==> src/rtl/down_cnt_pkg.sv <==
// Shared types and helpers for the down-counter monitor.
package down_cnt_pkg;

  typedef enum logic [1:0] {
    IDLE,
    SYNC,
    TRACK,
    ERROR
  } mon_state_t;

  localparam int unsigned CNT_W_DEF  = 3;
  localparam int unsigned WRAP_W_DEF = 8;

  // Next value a healthy down counter should present: prev - 1 modulo 2^width.
  function automatic logic [31:0] cnt_expected(input logic [31:0] prev,
                                               input int unsigned width);
    logic [31:0] mask;
    mask = (width >= 32) ? '1 : ((32'd1 << width) - 32'd1);
    return (prev - 32'd1) & mask;
  endfunction

endpackage

==> src/rtl/wrap_sat_counter.sv <==
// Saturating wrap counter; holds at all-ones once full.
module wrap_sat_counter #(
  parameter int unsigned WRAP_W = 8
) (
  input  logic              clk,
  input  logic              rst,
  input  logic              inc,
  output logic [WRAP_W-1:0] count
);

  logic [WRAP_W-1:0] count_q;
  logic [WRAP_W-1:0] count_d;

  // Increment on request unless already saturated.
  always_comb begin
    count_d = count_q;
    if (inc && (count_q != '1)) begin
      count_d = count_q + WRAP_W'(1);
    end
  end

  // Count register with synchronous active-low reset.
  always_ff @(posedge clk) begin
    if (!rst) begin
      count_q <= '0;
    end else begin
      count_q <= count_d;
    end
  end

  assign count = count_q;

endmodule

==> src/rtl/down_count_monitor.sv <==
// Checker for a free-running down counter: verifies each accepted sample is
// prev-1, pulses on wraps, counts wraps, and latches an error after
// ERR_LIMIT consecutive mismatches.
// Optional: DOWN_MON_STALL_ERR_EN makes a stalled count a mismatch in TRACK.
module down_count_monitor
  import down_cnt_pkg::*;
#(
  parameter int unsigned CNT_W     = CNT_W_DEF,
  parameter int unsigned WRAP_W    = WRAP_W_DEF,
  parameter int unsigned ERR_LIMIT = 2
) (
  input  logic              clk,
  input  logic              rst,
  input  logic [CNT_W-1:0]  cnt_in,
  input  logic              cnt_valid,
  input  logic              clr_err,
  output logic              wrap_pulse,
  output logic [WRAP_W-1:0] wrap_count,
  output logic              zero_flag,
  output logic              locked,
  output logic              seq_err
);

  localparam int unsigned        MISS_W    = 3;
  localparam logic [MISS_W-1:0]  ERR_LIM_V = MISS_W'(ERR_LIMIT);

  mon_state_t        state_q, state_d;
  logic [CNT_W-1:0]  prev_q, prev_d;
  logic [MISS_W-1:0] miss_q, miss_d;
  logic              zero_q, zero_d;
  logic              pulse_q;
  logic              wrap_hit;

  logic [CNT_W-1:0]  exp_val;
  logic [MISS_W-1:0] miss_base;
  logic [MISS_W-1:0] miss_inc;
  logic              is_match;
  logic              stall_ok;

  assign exp_val   = CNT_W'(cnt_expected(32'(prev_q), CNT_W));
  assign is_match  = (cnt_in == exp_val);
  assign miss_base = clr_err ? '0 : miss_q;
  assign miss_inc  = miss_base + MISS_W'(1);

`ifdef DOWN_MON_STALL_ERR_EN
  assign stall_ok = 1'b0;
`else
  assign stall_ok = (cnt_in == prev_q);
`endif

  // Next-state and compare logic for the monitor FSM.
  always_comb begin
    state_d  = state_q;
    prev_d   = prev_q;
    miss_d   = miss_q;
    zero_d   = zero_q;
    wrap_hit = 1'b0;
    unique case (state_q)
      IDLE: begin
        miss_d = miss_base;
        if (cnt_valid) begin
          prev_d  = cnt_in;
          zero_d  = (cnt_in == '0);
          state_d = SYNC;
        end
      end
      SYNC: begin
        miss_d = miss_base;
        if (cnt_valid) begin
          prev_d = cnt_in;
          zero_d = (cnt_in == '0);
          if (is_match) begin
            state_d = TRACK;
          end
        end
      end
      TRACK: begin
        miss_d = miss_base;
        if (cnt_valid) begin
          if (is_match) begin
            miss_d   = '0;
            prev_d   = cnt_in;
            zero_d   = (cnt_in == '0);
            wrap_hit = (prev_q == '0);
          end else if (!stall_ok) begin
            // A clear in the same cycle restarts the run before this miss counts.
            miss_d = miss_inc;
            prev_d = cnt_in;
            zero_d = (cnt_in == '0);
            if (miss_inc >= ERR_LIM_V) begin
              state_d = ERROR;
            end
          end
        end
      end
      ERROR: begin
        if (clr_err) begin
          state_d = IDLE;
          miss_d  = '0;
        end
      end
      default: state_d = IDLE;
    endcase
  end

  // State and output registers; reset overrides any pending wrap pulse.
  always_ff @(posedge clk) begin
    if (!rst) begin
      state_q <= IDLE;
      prev_q  <= '0;
      miss_q  <= '0;
      zero_q  <= 1'b0;
      pulse_q <= 1'b0;
    end else begin
      state_q <= state_d;
      prev_q  <= prev_d;
      miss_q  <= miss_d;
      zero_q  <= zero_d;
      pulse_q <= wrap_hit;
    end
  end

  wrap_sat_counter #(
    .WRAP_W(WRAP_W)
  ) u_wrap_cnt (
    .clk  (clk),
    .rst  (rst),
    .inc  (wrap_hit),
    .count(wrap_count)
  );

  assign wrap_pulse = pulse_q;
  assign zero_flag  = zero_q;
  assign locked     = (state_q == TRACK);
  assign seq_err    = (state_q == ERROR);

endmodule

==> config.mk <==
export PLATFORM = asap7
export DESIGN_NAME = down_count_monitor
export DESIGN_NICKNAME = d
export VERILOG_FILES = /design/src/rtl/down_cnt_pkg.sv /design/src/rtl/wrap_sat_counter.sv /design/src/rtl/down_count_monitor.sv
export SDC_FILE = /design/constraint.sdc
export NUM_CORES = 1
export LEC_CHECK = 0
export ABC_CLOCK_PERIOD_IN_PS = 470
export BUFFER_PORTS_ARGS = -buffer_cell BUFx2_ASAP7_75t_R
export CAP_MARGIN = 15
export CELL_PAD_IN_SITES_DETAIL_PLACEMENT = 1
export CELL_PAD_IN_SITES_GLOBAL_PLACEMENT = 1
export CORE_UTILIZATION = 47
export CORNER = BC
export DETAILED_ROUTE_END_ITERATION = 16
export HOLD_SLACK_MARGIN = 2.0
export PLACE_DENSITY_LB_ADDON = 0.1
export SKIP_CTS_REPAIR_TIMING = 1
export SYNTH_ARGS = -nofsm -noshare
export SYNTH_HDL_FRONTEND = slang
export SYNTH_SLANG_ARGS = --single-unit
==> constraint.sdc <==
# times in ps, capacitances in fF
create_clock -name clk -period 470 [get_ports clk]
set_input_delay 70.5 -clock clk [delete_from_list [all_inputs] [get_ports clk]]
set_output_delay 70.5 -clock clk [all_outputs]
set_load 1 [all_outputs]
### After elaboration in Yosys (flattened, before gate mapping)

Cells that the tools add are included.

* multiplexer cells: 27
* reduce and logical (&&, ||, !) cells: 9
* magnitude comparators: 1
* equal/unequal tests: 16
* add/subtract/negate cells: 3

Operators with widths (count)
* 3-bit 2-to-1 mux: 8
* 2-bit 2-to-1 mux: 8
* 2-bit inequality test, second input constant: 7
* 3-bit one-hot mux with 2 select lines: 2
* 8-bit by 1-bit adder with 8-bit output, second input constant: 1
* 8-bit inequality test, second input constant: 1
* 2-bit one-hot mux with 4 select lines: 1
* 8-bit AND reduction: 1
* 1-bit 2-to-1 mux: 7
* 3-bit equality test: 2
* 3-bit logical NOT: 2
* 2-bit equality test, second input constant: 2
* 2-bit by 1-bit inequality test with 1-bit output, second input constant: 2
* 4-bit AND reduction: 1
* 3-bit by 1-bit adder with 3-bit output, second input constant: 1
* 3-bit by 2-bit >= comparator with 1-bit output, second input constant: 1
* 3-bit inequality test, second input constant: 1
* 3-bit OR reduction: 1
* 3-bit by 1-bit subtractor with 3-bit output, second input constant: 1
* 2-bit by 1-bit equality test with 1-bit output, second input constant: 1
* 2-bit logical NOT: 1
* 1-bit one-hot mux with 2 select lines: 1
* 2-bit nonzero test: 1
* 2-bit OR reduction: 1
* 1-bit logical AND: 1

* logic and storage cells: 62
* bits of input ports: 7
* register bits: 18
* output and inout bits: 12

### Logic depth before layout (Yosys ltp)

Gate-level depths: netlist of run 1.

* word-level depth: 8
* mapped depth: 6
* depth with buffers taken out: 5

### By module

Synthesis of run 1 repeated with hierarchy kept, for this count alone.

* cells, all modules: 119
* area total of the unflattened synthesis: 14.842 µm²

By module, submodules not included
* down_count_monitor: area an instance 9.273 µm², instances 1, cells an instance 75, sequential area each 2.916 µm²
* wrap_sat_counter: area an instance 5.570 µm², instances 1, cells an instance 44, sequential area each 2.333 µm²

### Least setup slack after synthesis of run 1

Ideal clock, no wire load.

* kind: input-to-reg
* start: input cnt_in[2]
* end: register u_wrap_cnt.count_q[5], in the netlist u_wrap_cnt.count[5]
* setup time: 15.2 ps
* cell stages on the path: 6
* arrival time: 196.6 ps
* slack: 258.2 ps
* data required time: 454.8 ps
* path buffers: 1
* cells stage by stage: XNOR2x1 > OR4x2 > NAND3x2 > BUFx6f > AO21x1 > AND3x2

* cells in the longest elaborated chain, start to end: 5

Ends and longest elaborated chain
* from (decl): RTL line down_count_monitor.sv:14 `input logic [CNT_W-1:0] cnt_in,`
* 3-bit equality test: RTL line down_count_monitor.sv:41 `assign is_match = (cnt_in == exp_val);`
* 1-bit 2-to-1 mux: RTL line down_count_monitor.sv:80 `if (is_match) begin`
* 1-bit 2-to-1 mux: RTL line down_count_monitor.sv:79 `if (cnt_valid) begin`
* 1-bit 2-to-1 mux: RTL line down_count_monitor.sv:58 `unique case (state_q)`
* 1-bit logical AND: RTL line wrap_sat_counter.sv:17 `if (inc && (count_q != '1)) begin`
* to (signal assigned): RTL line wrap_sat_counter.sv:27 `count_q <= count_d;`
* to (decl): RTL line wrap_sat_counter.sv:11 `logic [WRAP_W-1:0] count_q;`

No other way between the ends.
A chain may end at the register's enable or synchronous reset.

### Worst setup path in the final report of run 1

* start: register state_q[1]
* end: output locked

* cells in the longest elaborated chain, start to end: 1

Ends and longest elaborated chain
* from (decl): RTL line down_count_monitor.sv:27 `mon_state_t state_q, state_d;`
* from (signal assigned): RTL line down_count_monitor.sv:115 `state_q <= state_d;`
* 2-bit equality test: RTL line down_count_monitor.sv:134 `assign locked = (state_q == TRACK);`
* to (decl): RTL line down_count_monitor.sv:20 `output logic locked,`

No other way between the ends.

==> results of run 1 <==
[layer usage]
layer / GRT usage [%] / vias to the layer above
M7: 0 / -
M6: 0 / 0
M5: 2.24 / 0
M4: 2.26 / 16
M3: 13.0 / 43
M2: 13.8 / 621
M1: - / 458
[state kept, by name, summed over array words and instances, names as in the netlist]
signal	count
miss_q	3
zero_flag	1
wrap_pulse	1
u_wrap_cnt.count	8
state_q	2
prev_q	3
[final timing paths]
kind / start / to / slack [ps] / cells after the start
setup / recovery: state_q[1] / locked / 257 / 4
hold / removal: u_wrap_cnt.count[6] / u_wrap_cnt.count[6] / 44 / 1
setup reg to reg: prev_q[2] / u_wrap_cnt.count[7] / 263 / 5
hold reg to reg: u_wrap_cnt.count[6] / u_wrap_cnt.count[6] / 44 / 1
[power groups by stage]
stage	clock [mW]	sequential [mW]	combinational, mW
2_1_floorplan	0	0.0621	0.0126
3_3_place_gp	0	0.0629	0.0140
3_5_place_dp	0	0.0630	0.0143
4_1_cts	0.0270	0.0606	0.0143
5_1_grt	0.0288	0.0608	0.0150
6_report	0.0268	0.0606	0.0143
[worst max-delay path, cell delays in order, from the launching register on]
cell      delay [ps]
DFFHQNx1          48
INVx1             21
NAND2x1           17
INVx1              7
BUFx2             14
[cells in the final DEF, fill, tap and decap left out, drive strengths merged]
master	instances
AND4	8
NAND3	2
AOI21	5
OR2	2
OR5	1
BUF	21
INV	19
NAND2	10
AO21	5
NOR2	3
XNOR2	5
AO32	1
DFFHQN	18
AND5	2
OAI21	1
AOI211	3
OR4	7
OR3	2
OA211	3
AND2	2
AND3	13
AOI22	1
OA21	4
[area by class of cell]
| cell class | count | area, um2 | area share (%) |
|---|---|---|---|
| multi-input cells | 80 | 8.79 | 50.0 |
| inverters | 19 | 0.831 | 4.73 |
| repair buffers | 18 | 1.31 | 7.47 |
| well taps | 40 | 1.17 | 6.64 |
| clock buffers | 3 | 0.219 | 1.24 |
| flip-flops and latches | 18 | 5.25 | 29.9 |
[metrics by stage]
stage | instances | utilization, % | total power, mW
3_5_place_dp | 175 | 56.7 | 0.0772
5_1_grt | 178 | 57.4 | 0.105
4_1_cts | 178 | 57.4 | 0.102
2_1_floorplan | 121 | - | 0.0747
3_3_place_gp | 175 | 56.7 | 0.0770
6_report | 178 | 57.4 | 0.102
[cell families (layout without fill, tap and decap cells)]
group / Yosys count / count (layout) / synth area share [%]
simple gates: 52 / 52 / 34.5
compound gates: 23 / 23 / 17.7
buf+inv: 23 / 40 / 7.93
flops: 18 / 18 / 34.4
xor+xnor: 5 / 5 / 5.45
==> results.yml, run 1 <==
outcome:
  status: "completed"
timing:
  grt_setup_unrepaired: "false"
  fin_crit_ps: 213
  slew_headroom_pct: 82.6
  fin_crit_sh_pct: 45.2
  finClkSkew_ps: 3.06
  tightestPinTransition_ps: 55.7
  hold-worst-slack_ps: 44.1
  maxSlewViolCount: 0
  clock.fmax_ghz: 4.71
  tns_ps: 0
  setup_viol: 0
  setup_ws_ps: 257
  hold_viol_final: 0
clocking:
  ctsLongestPathBuffers: 2
  clk_pin_slew_worst_paths_ps: 24
  htreeDepth: 1
  cts_tree: "built"
  clock-sinks: 18
  cts_root_buf: "BUFx2"
  insertion_delay_ps: 34
  cts_inserted_buffers: 3
floorplanning:
  chipHeight_um: 7.70
  die_area_um2: 59.2
  start_util_pct: 49.8
  die_w_um: 7.70
  core_area_um2: 30.6
  pin_count: 19
  fp-row-count: 20
placement:
  dpl_worst_slack_ps: 226
  hpwl_um: 221
  gp_congestion: 0.489
  io_buffers: 18
  post_dp_cell_area_um2: 17.4
synthesis:
  synthTopCellsByArea: "DFFHQNx1 (34%), NAND2x1 (5.7%), INVx1 (5.4%), AND4x1 (4.7%), AND3x1 (4.0%)"
  synth_most_common_cell: "INVx1"
  async_flop_share_pct: 0
  syn_area_per_cell_um2: 0.126
  synthesis.area_um2: 15.3
  yosysSeqAreaShare_pct: 34.4
  ys_types: 30
  yosys.area.top_type: "DFFHQNx1"
  synthTopCellsByCount: "INVx1 (19), DFFHQNx1 (18), NAND2x1 (10), AND3x1 (7), AND4x1 (7)"
  ys.flop_type: "DFFHQNx1"
  syn_nets: 128
  synth_cells: 121
  ys_seq_elements: 18
  synth_top_area_share_pct: 34.4
  yosys_warnings: 1
detailed_routing:
  route.m3.wl_um: 144
  wl_m4_um: 15
  via_count: 1138
  drc: 0
  final_antenna_net_count: 0
  via_per_inst: 6.39
  drt-pass1-iter-count: 2
  wl_m2_um: 120
  drt-total-wl_um: 289
  drtIter0Drc: 13
  dr.max_layer_used: "M5"
  wl_per_cell_um: 1.62
layout:
  final_cell_area_um2: 17.6
  layout-drive-gt1-share_pct: 33.3
  area_delta_synth_final_pct: 15.2
  nets: 147
  fillers: 225
  diodes: 0
power_and_ir_drop:
  switching_power_mw: 0.0287
  p_int_mw: 0.0730
  p_leak_nw: 10.7
  seq_power_share_pct: 59.6
  power_density_nw_per_um2: 5790
  peakVddDrop_uv: 2770
  combPwrFrac_pct: 14.0
  power_switching_share_pct: 28.2
  pwr-share-clk_pct: 26.4
grt:
  grt_overflow: 0
  grtUsageTotal_pct: 6.44
  grt_max_degree: 15
  grt_pass1_vias: 1167
  grt_pass1_wl_um: 494
min_path:
  hp-class: "register to register"
setup_path:
  cp-end-kind: "output port"
  cp.arrival_ps: 142
  setup.worst_path.start_class: "register"
  worstPathRequired_ps: 400
  crit_type: "register to output port"
  worstPathMaxFanout: 5
job:
  drv_cap: 0
Note: power is estimated with default switching activity, not from simulation.
==> run 2, diff against run 1 <==
ABC_CLOCK_PERIOD_IN_PS = 180   (was 470)
CORE_UTILIZATION = 39   (was 47)
clock period = 180 ps   (was 470 ps; I/O delays follow)
==> results.yml, run 2 (same netlist as run 1, synthesis figures left out) <==
outcome:
  status: "finished, violations left"
  violations: "setup timing"
grt:
  use_m3_pct: 13.3
  grt_max_degree: 14
  grt_pass1_wl_um: 533
  gr-max-usage-layer: "M3"
  grtUsageTotal_pct: 6.11
  grt_overflow: 0
  use_m2_pct: 12.3
  use_m4_pct: 1.84
  grt_pass1_vias: 1269
layout:
  final_common_cell: "BUFx2"
  layout_common_cells: "BUFx2 (21), BUFx3 (20), INVx1 (19), DFFHQNx1 (16), NAND2x1 (8)"
  largest_register_ffs: 8
  fillers: 282
  final_util_pct: 54.2
  nets: 169
  area_delta_synth_final_pct: 31.2
  layout-drive-gt1-share_pct: 46.0
  diodes: 0
setup_path:
  crit_type: "register to register"
  worstPathMaxFanout: 5
  r2r-end: "u_wrap_cnt.count[5]"
  rr_worst_depth: 6
  setup.worst_path.start_class: "register"
  cp.arrival_ps: 211
  crit_path_start: "prev_q[2]"
  worstPathRequired_ps: 208
  cp-end-kind: "register"
  r2r_start: "prev_q[2]"
  r2r_slack_ps: -3
detailed_routing:
  wl_m4_um: 19
  drt-total-wl_um: 317
  final_antenna_net_count: 0
  wl_per_cell_um: 1.55
  via_per_inst: 5.90
  wl_m2_um: 121
  via_count: 1209
  route.m3.wl_um: 167
  drtIter0Drc: 8
  drt-pass1-iter-count: 2
  drc: 0
floorplanning:
  chipHeight_um: 8.25
  pin_count: 19
  die_area_um2: 68.1
  die_w_um: 8.25
  fp-row-count: 22
  start_util_pct: 41.3
  core_area_um2: 36.9
power_and_ir_drop:
  p_leak_nw: 13.5
  power_switching_share_pct: 27.6
  switching_power_mw: 0.0828
  pwr-share-clk_pct: 28.9
  peakVddDrop_uv: 3660
  combPwrFrac_pct: 18.7
  seq_power_share_pct: 52.4
  p_int_mw: 0.217
  power_density_nw_per_um2: 15000
timing:
  clock.fmax_ghz: 5.46
  fin_crit_sh_pct: 102
  maxSlewViolCount: 0
  setup_viol: 6
  grt_setup_unrepaired: "true"
  fin_crit_ps: 183
  tightestPinTransition_ps: 48.5
  setup_ws_ps: -3.01
  hold_viol_final: 0
  slew_headroom_pct: 84.8
  hold-worst-slack_ps: 13.8
  finClkSkew_ps: 2.68
placement:
  io_buffers: 18
  hpwl_um: 253
  gp_congestion: 0.491
clocking:
  htreeDepth: 1
  cts_inserted_buffers: 3
  cts_root_buf: "BUFx2"
  clk_pin_slew_worst_paths_ps: 25
  clock-sinks: 18
  cts_tree: "built"
  insertion_delay_ps: 34
  ctsLongestPathBuffers: 2
min_path:
  hp-class: "input port to register"
  hold_depth: 3
  worst_hold_path.endpoint: "state_q[0]"
  min-delay-start: "clr_err"
job:
  drv_cap: 0
-- run 2: how the worst max path moves through the flow --
stage                     cells after the start                   to
after global placement                        6  u_wrap_cnt.count[5]
after CTS                                     6  u_wrap_cnt.count[5]
final                                         6  u_wrap_cnt.count[5]
after detailed placement                      6  u_wrap_cnt.count[5]
after floorplan                               6  u_wrap_cnt.count[5]
after global routing                          6  u_wrap_cnt.count[5]
-- run 2: per-stage QoR --
stage	setup TNS [ps]	setup WS [ps]	power, mW	std cells	instance area (um2)
after floorplan	-25.3	-7.97	0.195	121	15.3
after global placement	-38.7	-5.53	0.214	197	19.2
after detailed placement	-61.1	-8.71	0.215	197	19.2
after CTS	-37.8	-6.05	0.296	201	19.5
after global routing	-56.2	-8.15	0.307	205	20.0
final	-13.0	-3.01	0.300	205	20.0
-- run 2: area by class of cell --
type	count	area (um2)	share of cell area [%]
multi-input cells	80	8.92	44.6
well taps	44	1.28	6.41
flip-flops and latches	18	5.28	26.4
clock buffers	4	0.335	1.68
repair buffers	40	3.35	16.8
inverters	19	0.831	4.15
-- run 2: critical path, stage by stage, from the launching register on --
cell	delay [ps]
DFFHQNx1	48
XNOR2x1	23
OR4x2	35
NAND3x2	20
BUFx6f	17
AO21x1	13
AND3x2	20
-- run 2: per-layer routing --
metal | part of all wire [%] | vias up
M7 | 0 | -
M6 | 0 | 0
M5 | 2.8 | 0
M4 | 6.0 | 12
M3 | 53 | 41
M2 | 38 | 654
M1 | - | 502
-- run 2: power groups by stage --
stage	logic (mW)	registers (mW)	clock network, mW
4_1_cts	0.0511	0.158	0.0877
6_report	0.0561	0.157	0.0866
2_1_floorplan	0.0328	0.163	0
3_3_place_gp	0.0504	0.164	0
5_1_grt	0.0585	0.158	0.0913
3_5_place_dp	0.0509	0.164	0
==> run 3, diff against run 2 <==
SYNTH_HIERARCHICAL = 1   (was not set)
SYNTH_MINIMUM_KEEP_SIZE = 0   (was not set)
==> results.yml, run 3 <==
outcome:
  status: "finished, violations left"
  violations: "setup timing"
setup_path:
  worstPathRequired_ps: 209
  worst-path-stages: 10
  critical_path.top_delay_family: "simple AND/OR/NAND/NOR gates"
  cp.arrival_ps: 264
  crit_buf_inv: 2
  r2r_slack_ps: -54
  crit_type: "register to register"
  crit_chain: "XNOR2x1 > OR2x2 > AO21x1 > AOI21x1 > AND4x2 > INVx2 > OR4x1 > BUFx3 > OAI21x1 > OA211x2"
  rr_worst_depth: 10
  setup.worst_path.start_class: "register"
  worstPathMaxFanout: 4
  cpMaxStageDelayCell: "DFFHQNx1"
  r2r_start: "prev_q[2]"
  cp-end-kind: "register"
  crit_path_start: "prev_q[2]"
  crit_path_max_incr_delay_ps: 45
placement:
  hpwl_um: 258
  io_buffers: 18
  dp.cells: 206
  gp_congestion: 0.507
  dpl_worst_slack_ps: -64.6
layout:
  layout-drive-gt1-share_pct: 43.3
  layout_common_cells: "BUFx3 (29), INVx1 (22), BUFx2 (21), DFFHQNx1 (18)"
  fin_cells: 215
  area_delta_synth_final_pct: 37.9
  fillers: 285
  largest_register_ffs: 8
  nets: 179
  final_common_cell: "BUFx3"
  diodes: 0
  final_util_pct: 56.5
grt:
  grt_pass1_wl_um: 526
  grtUsageTotal_pct: 6.16
  grt_pass1_vias: 1210
  grt_max_degree: 14
  grt_overflow: 0
floorplanning:
  start_util_pct: 40.9
  fp-row-count: 22
  core_area_um2: 36.2
  die_w_um: 8.17
  pin_count: 19
  chipHeight_um: 8.17
  die_area_um2: 66.7
clocking:
  clk_pin_slew_worst_paths_ps: 25
  htreeDepth: 1
  cts_inserted_buffers: 3
  ctsLongestPathBuffers: 2
  clock-sinks: 18
  cts_root_buf: "BUFx2"
  cts_tree: "built"
  insertion_delay_ps: 34
synthesis:
  yosysSeqAreaShare_pct: 35.4
  syn_area_per_cell_um2: 0.125
  async_flop_share_pct: 0
  ys.flop_type: "DFFHQNx1"
  yosys_warnings: 33
  syn_nets: 126
  synth_cells: 119
  synth_most_common_cell: "INVx1"
  ys_types: 26
  ys_seq_elements: 18
  synthTopCellsByArea: "DFFHQNx1 (35%), INVx1 (6.8%), XNOR2x1 (5.9%), AO21x1 (5.3%), OR3x1 (5.3%)"
  yosys.area.top_type: "DFFHQNx1"
  synth_top_area_share_pct: 35.4
  synthesis.area_um2: 14.8
  synthTopCellsByCount: "INVx1 (23), DFFHQNx1 (18), AO21x1 (9), OR3x1 (9), NOR2x1 (7)"
timing:
  maxSlewViolCount: 0
  setup_viol: 16
  setup_ws_ps: -54.3
  fin_crit_ps: 234
  slew_headroom_pct: 87.6
  hold_viol_final: 0
  tightestPinTransition_ps: 39.6
  clock.fmax_ghz: 4.27
  finClkSkew_ps: 2.70
  hold-worst-slack_ps: 16.2
  fin_crit_sh_pct: 130
  grt_setup_unrepaired: "true"
min_path:
  hp-class: "input port to register"
  hold_depth: 3
  min-delay-start: "rst"
power_and_ir_drop:
  total_power_mw: 0.300
  power_density_nw_per_um2: 14700
  switching_power_mw: 0.0801
  peakVddDrop_uv: 3340
  seq_power_share_pct: 51.6
  p_int_mw: 0.220
  p_leak_nw: 13.7
  pwr-share-clk_pct: 29.0
  combPwrFrac_pct: 19.4
  power_switching_share_pct: 26.7
detailed_routing:
  drc: 0
  via_per_inst: 5.63
  drt-pass1-iter-count: 2
  drt-total-wl_um: 317
  wl_per_cell_um: 1.47
  final_antenna_net_count: 0
  via_count: 1210
  drtIter0Drc: 5
job:
  drv_cap: 0
[run 3: cell types whose count changed after synthesis, sizes merged, moves of 4 or more]
cell / before / now
INV: 19 / 23
BUF: 4 / 0
OR3: 2 / 10
AND3: 13 / 7
OA21: 4 / 0
NOR2: 3 / 7
AO21: 5 / 9
NAND2: 10 / 3
[run 3: tightest hold or removal path: cells and delay by family]
| family | cells | cell delay, ps |
|---|---|---|
| buf+inv | 2 | 27 |
| compound gates | 1 | 8 |
[run 3: through the flow]
step	cell area (um2)	TNS [ps]
2_1_floorplan	14.9	-367
3_3_place_gp	19.6	-313
3_5_place_dp	19.6	-344
4_1_cts	20.0	-297
5_1_grt	20.5	-434
6_report	20.5	-353
[run 3: cells by family (layout without fill, tap and decap cells)]
kind of cell	Yosys count	after routing	synth area share [%]
flip-flops	18	18	35.4
AO/OA/AOI/OAI	25	25	18.9
buffers and inverters	23	75	6.78
XOR/XNOR	6	6	6.97
AND/OR/NAND/NOR	47	47	32.0
[run 3: power groups by stage]
stage	clock network (mW)	registers [mW]	logic, mW
floorplan	0	0.164	0.0245
global route	0.0931	0.155	0.0610
CTS	0.0882	0.155	0.0531
detailed placement	0	0.161	0.0530
global placement	0	0.161	0.0519
finish	0.0870	0.155	0.0584
[run 3: final timing paths]
kind,to
setup / recovery,u_wrap_cnt/count[6]
hold / removal,state_q[1]
setup reg to reg,u_wrap_cnt/count[6]
hold reg to reg,u_wrap_cnt/count[7]
[run 3: layout make-up]
class	instances	area, um2	area share (%)
Sequential cell	18	5.25	25.6
Timing Repair Buffer	48	3.99	19.5
Multi-Input combinational cell	78	8.59	42.0
Inverter	23	1.02	4.99
Clock buffer	4	0.335	1.64
Tap cell	44	1.28	6.27
[run 3: layer usage]
layer / vias up / share of wire, % / track usage [%] / routed length (um)
M7: - / 0 / 0 / 0
M6: 0 / 0 / 0 / 0
M5: 0 / 3.2 / 2.27 / 10
M4: 14 / 5.4 / 1.92 / 17
M3: 42 / 51 / 12.9 / 162
M2: 647 / 40 / 12.8 / 126
M1: 507 / - / - / -
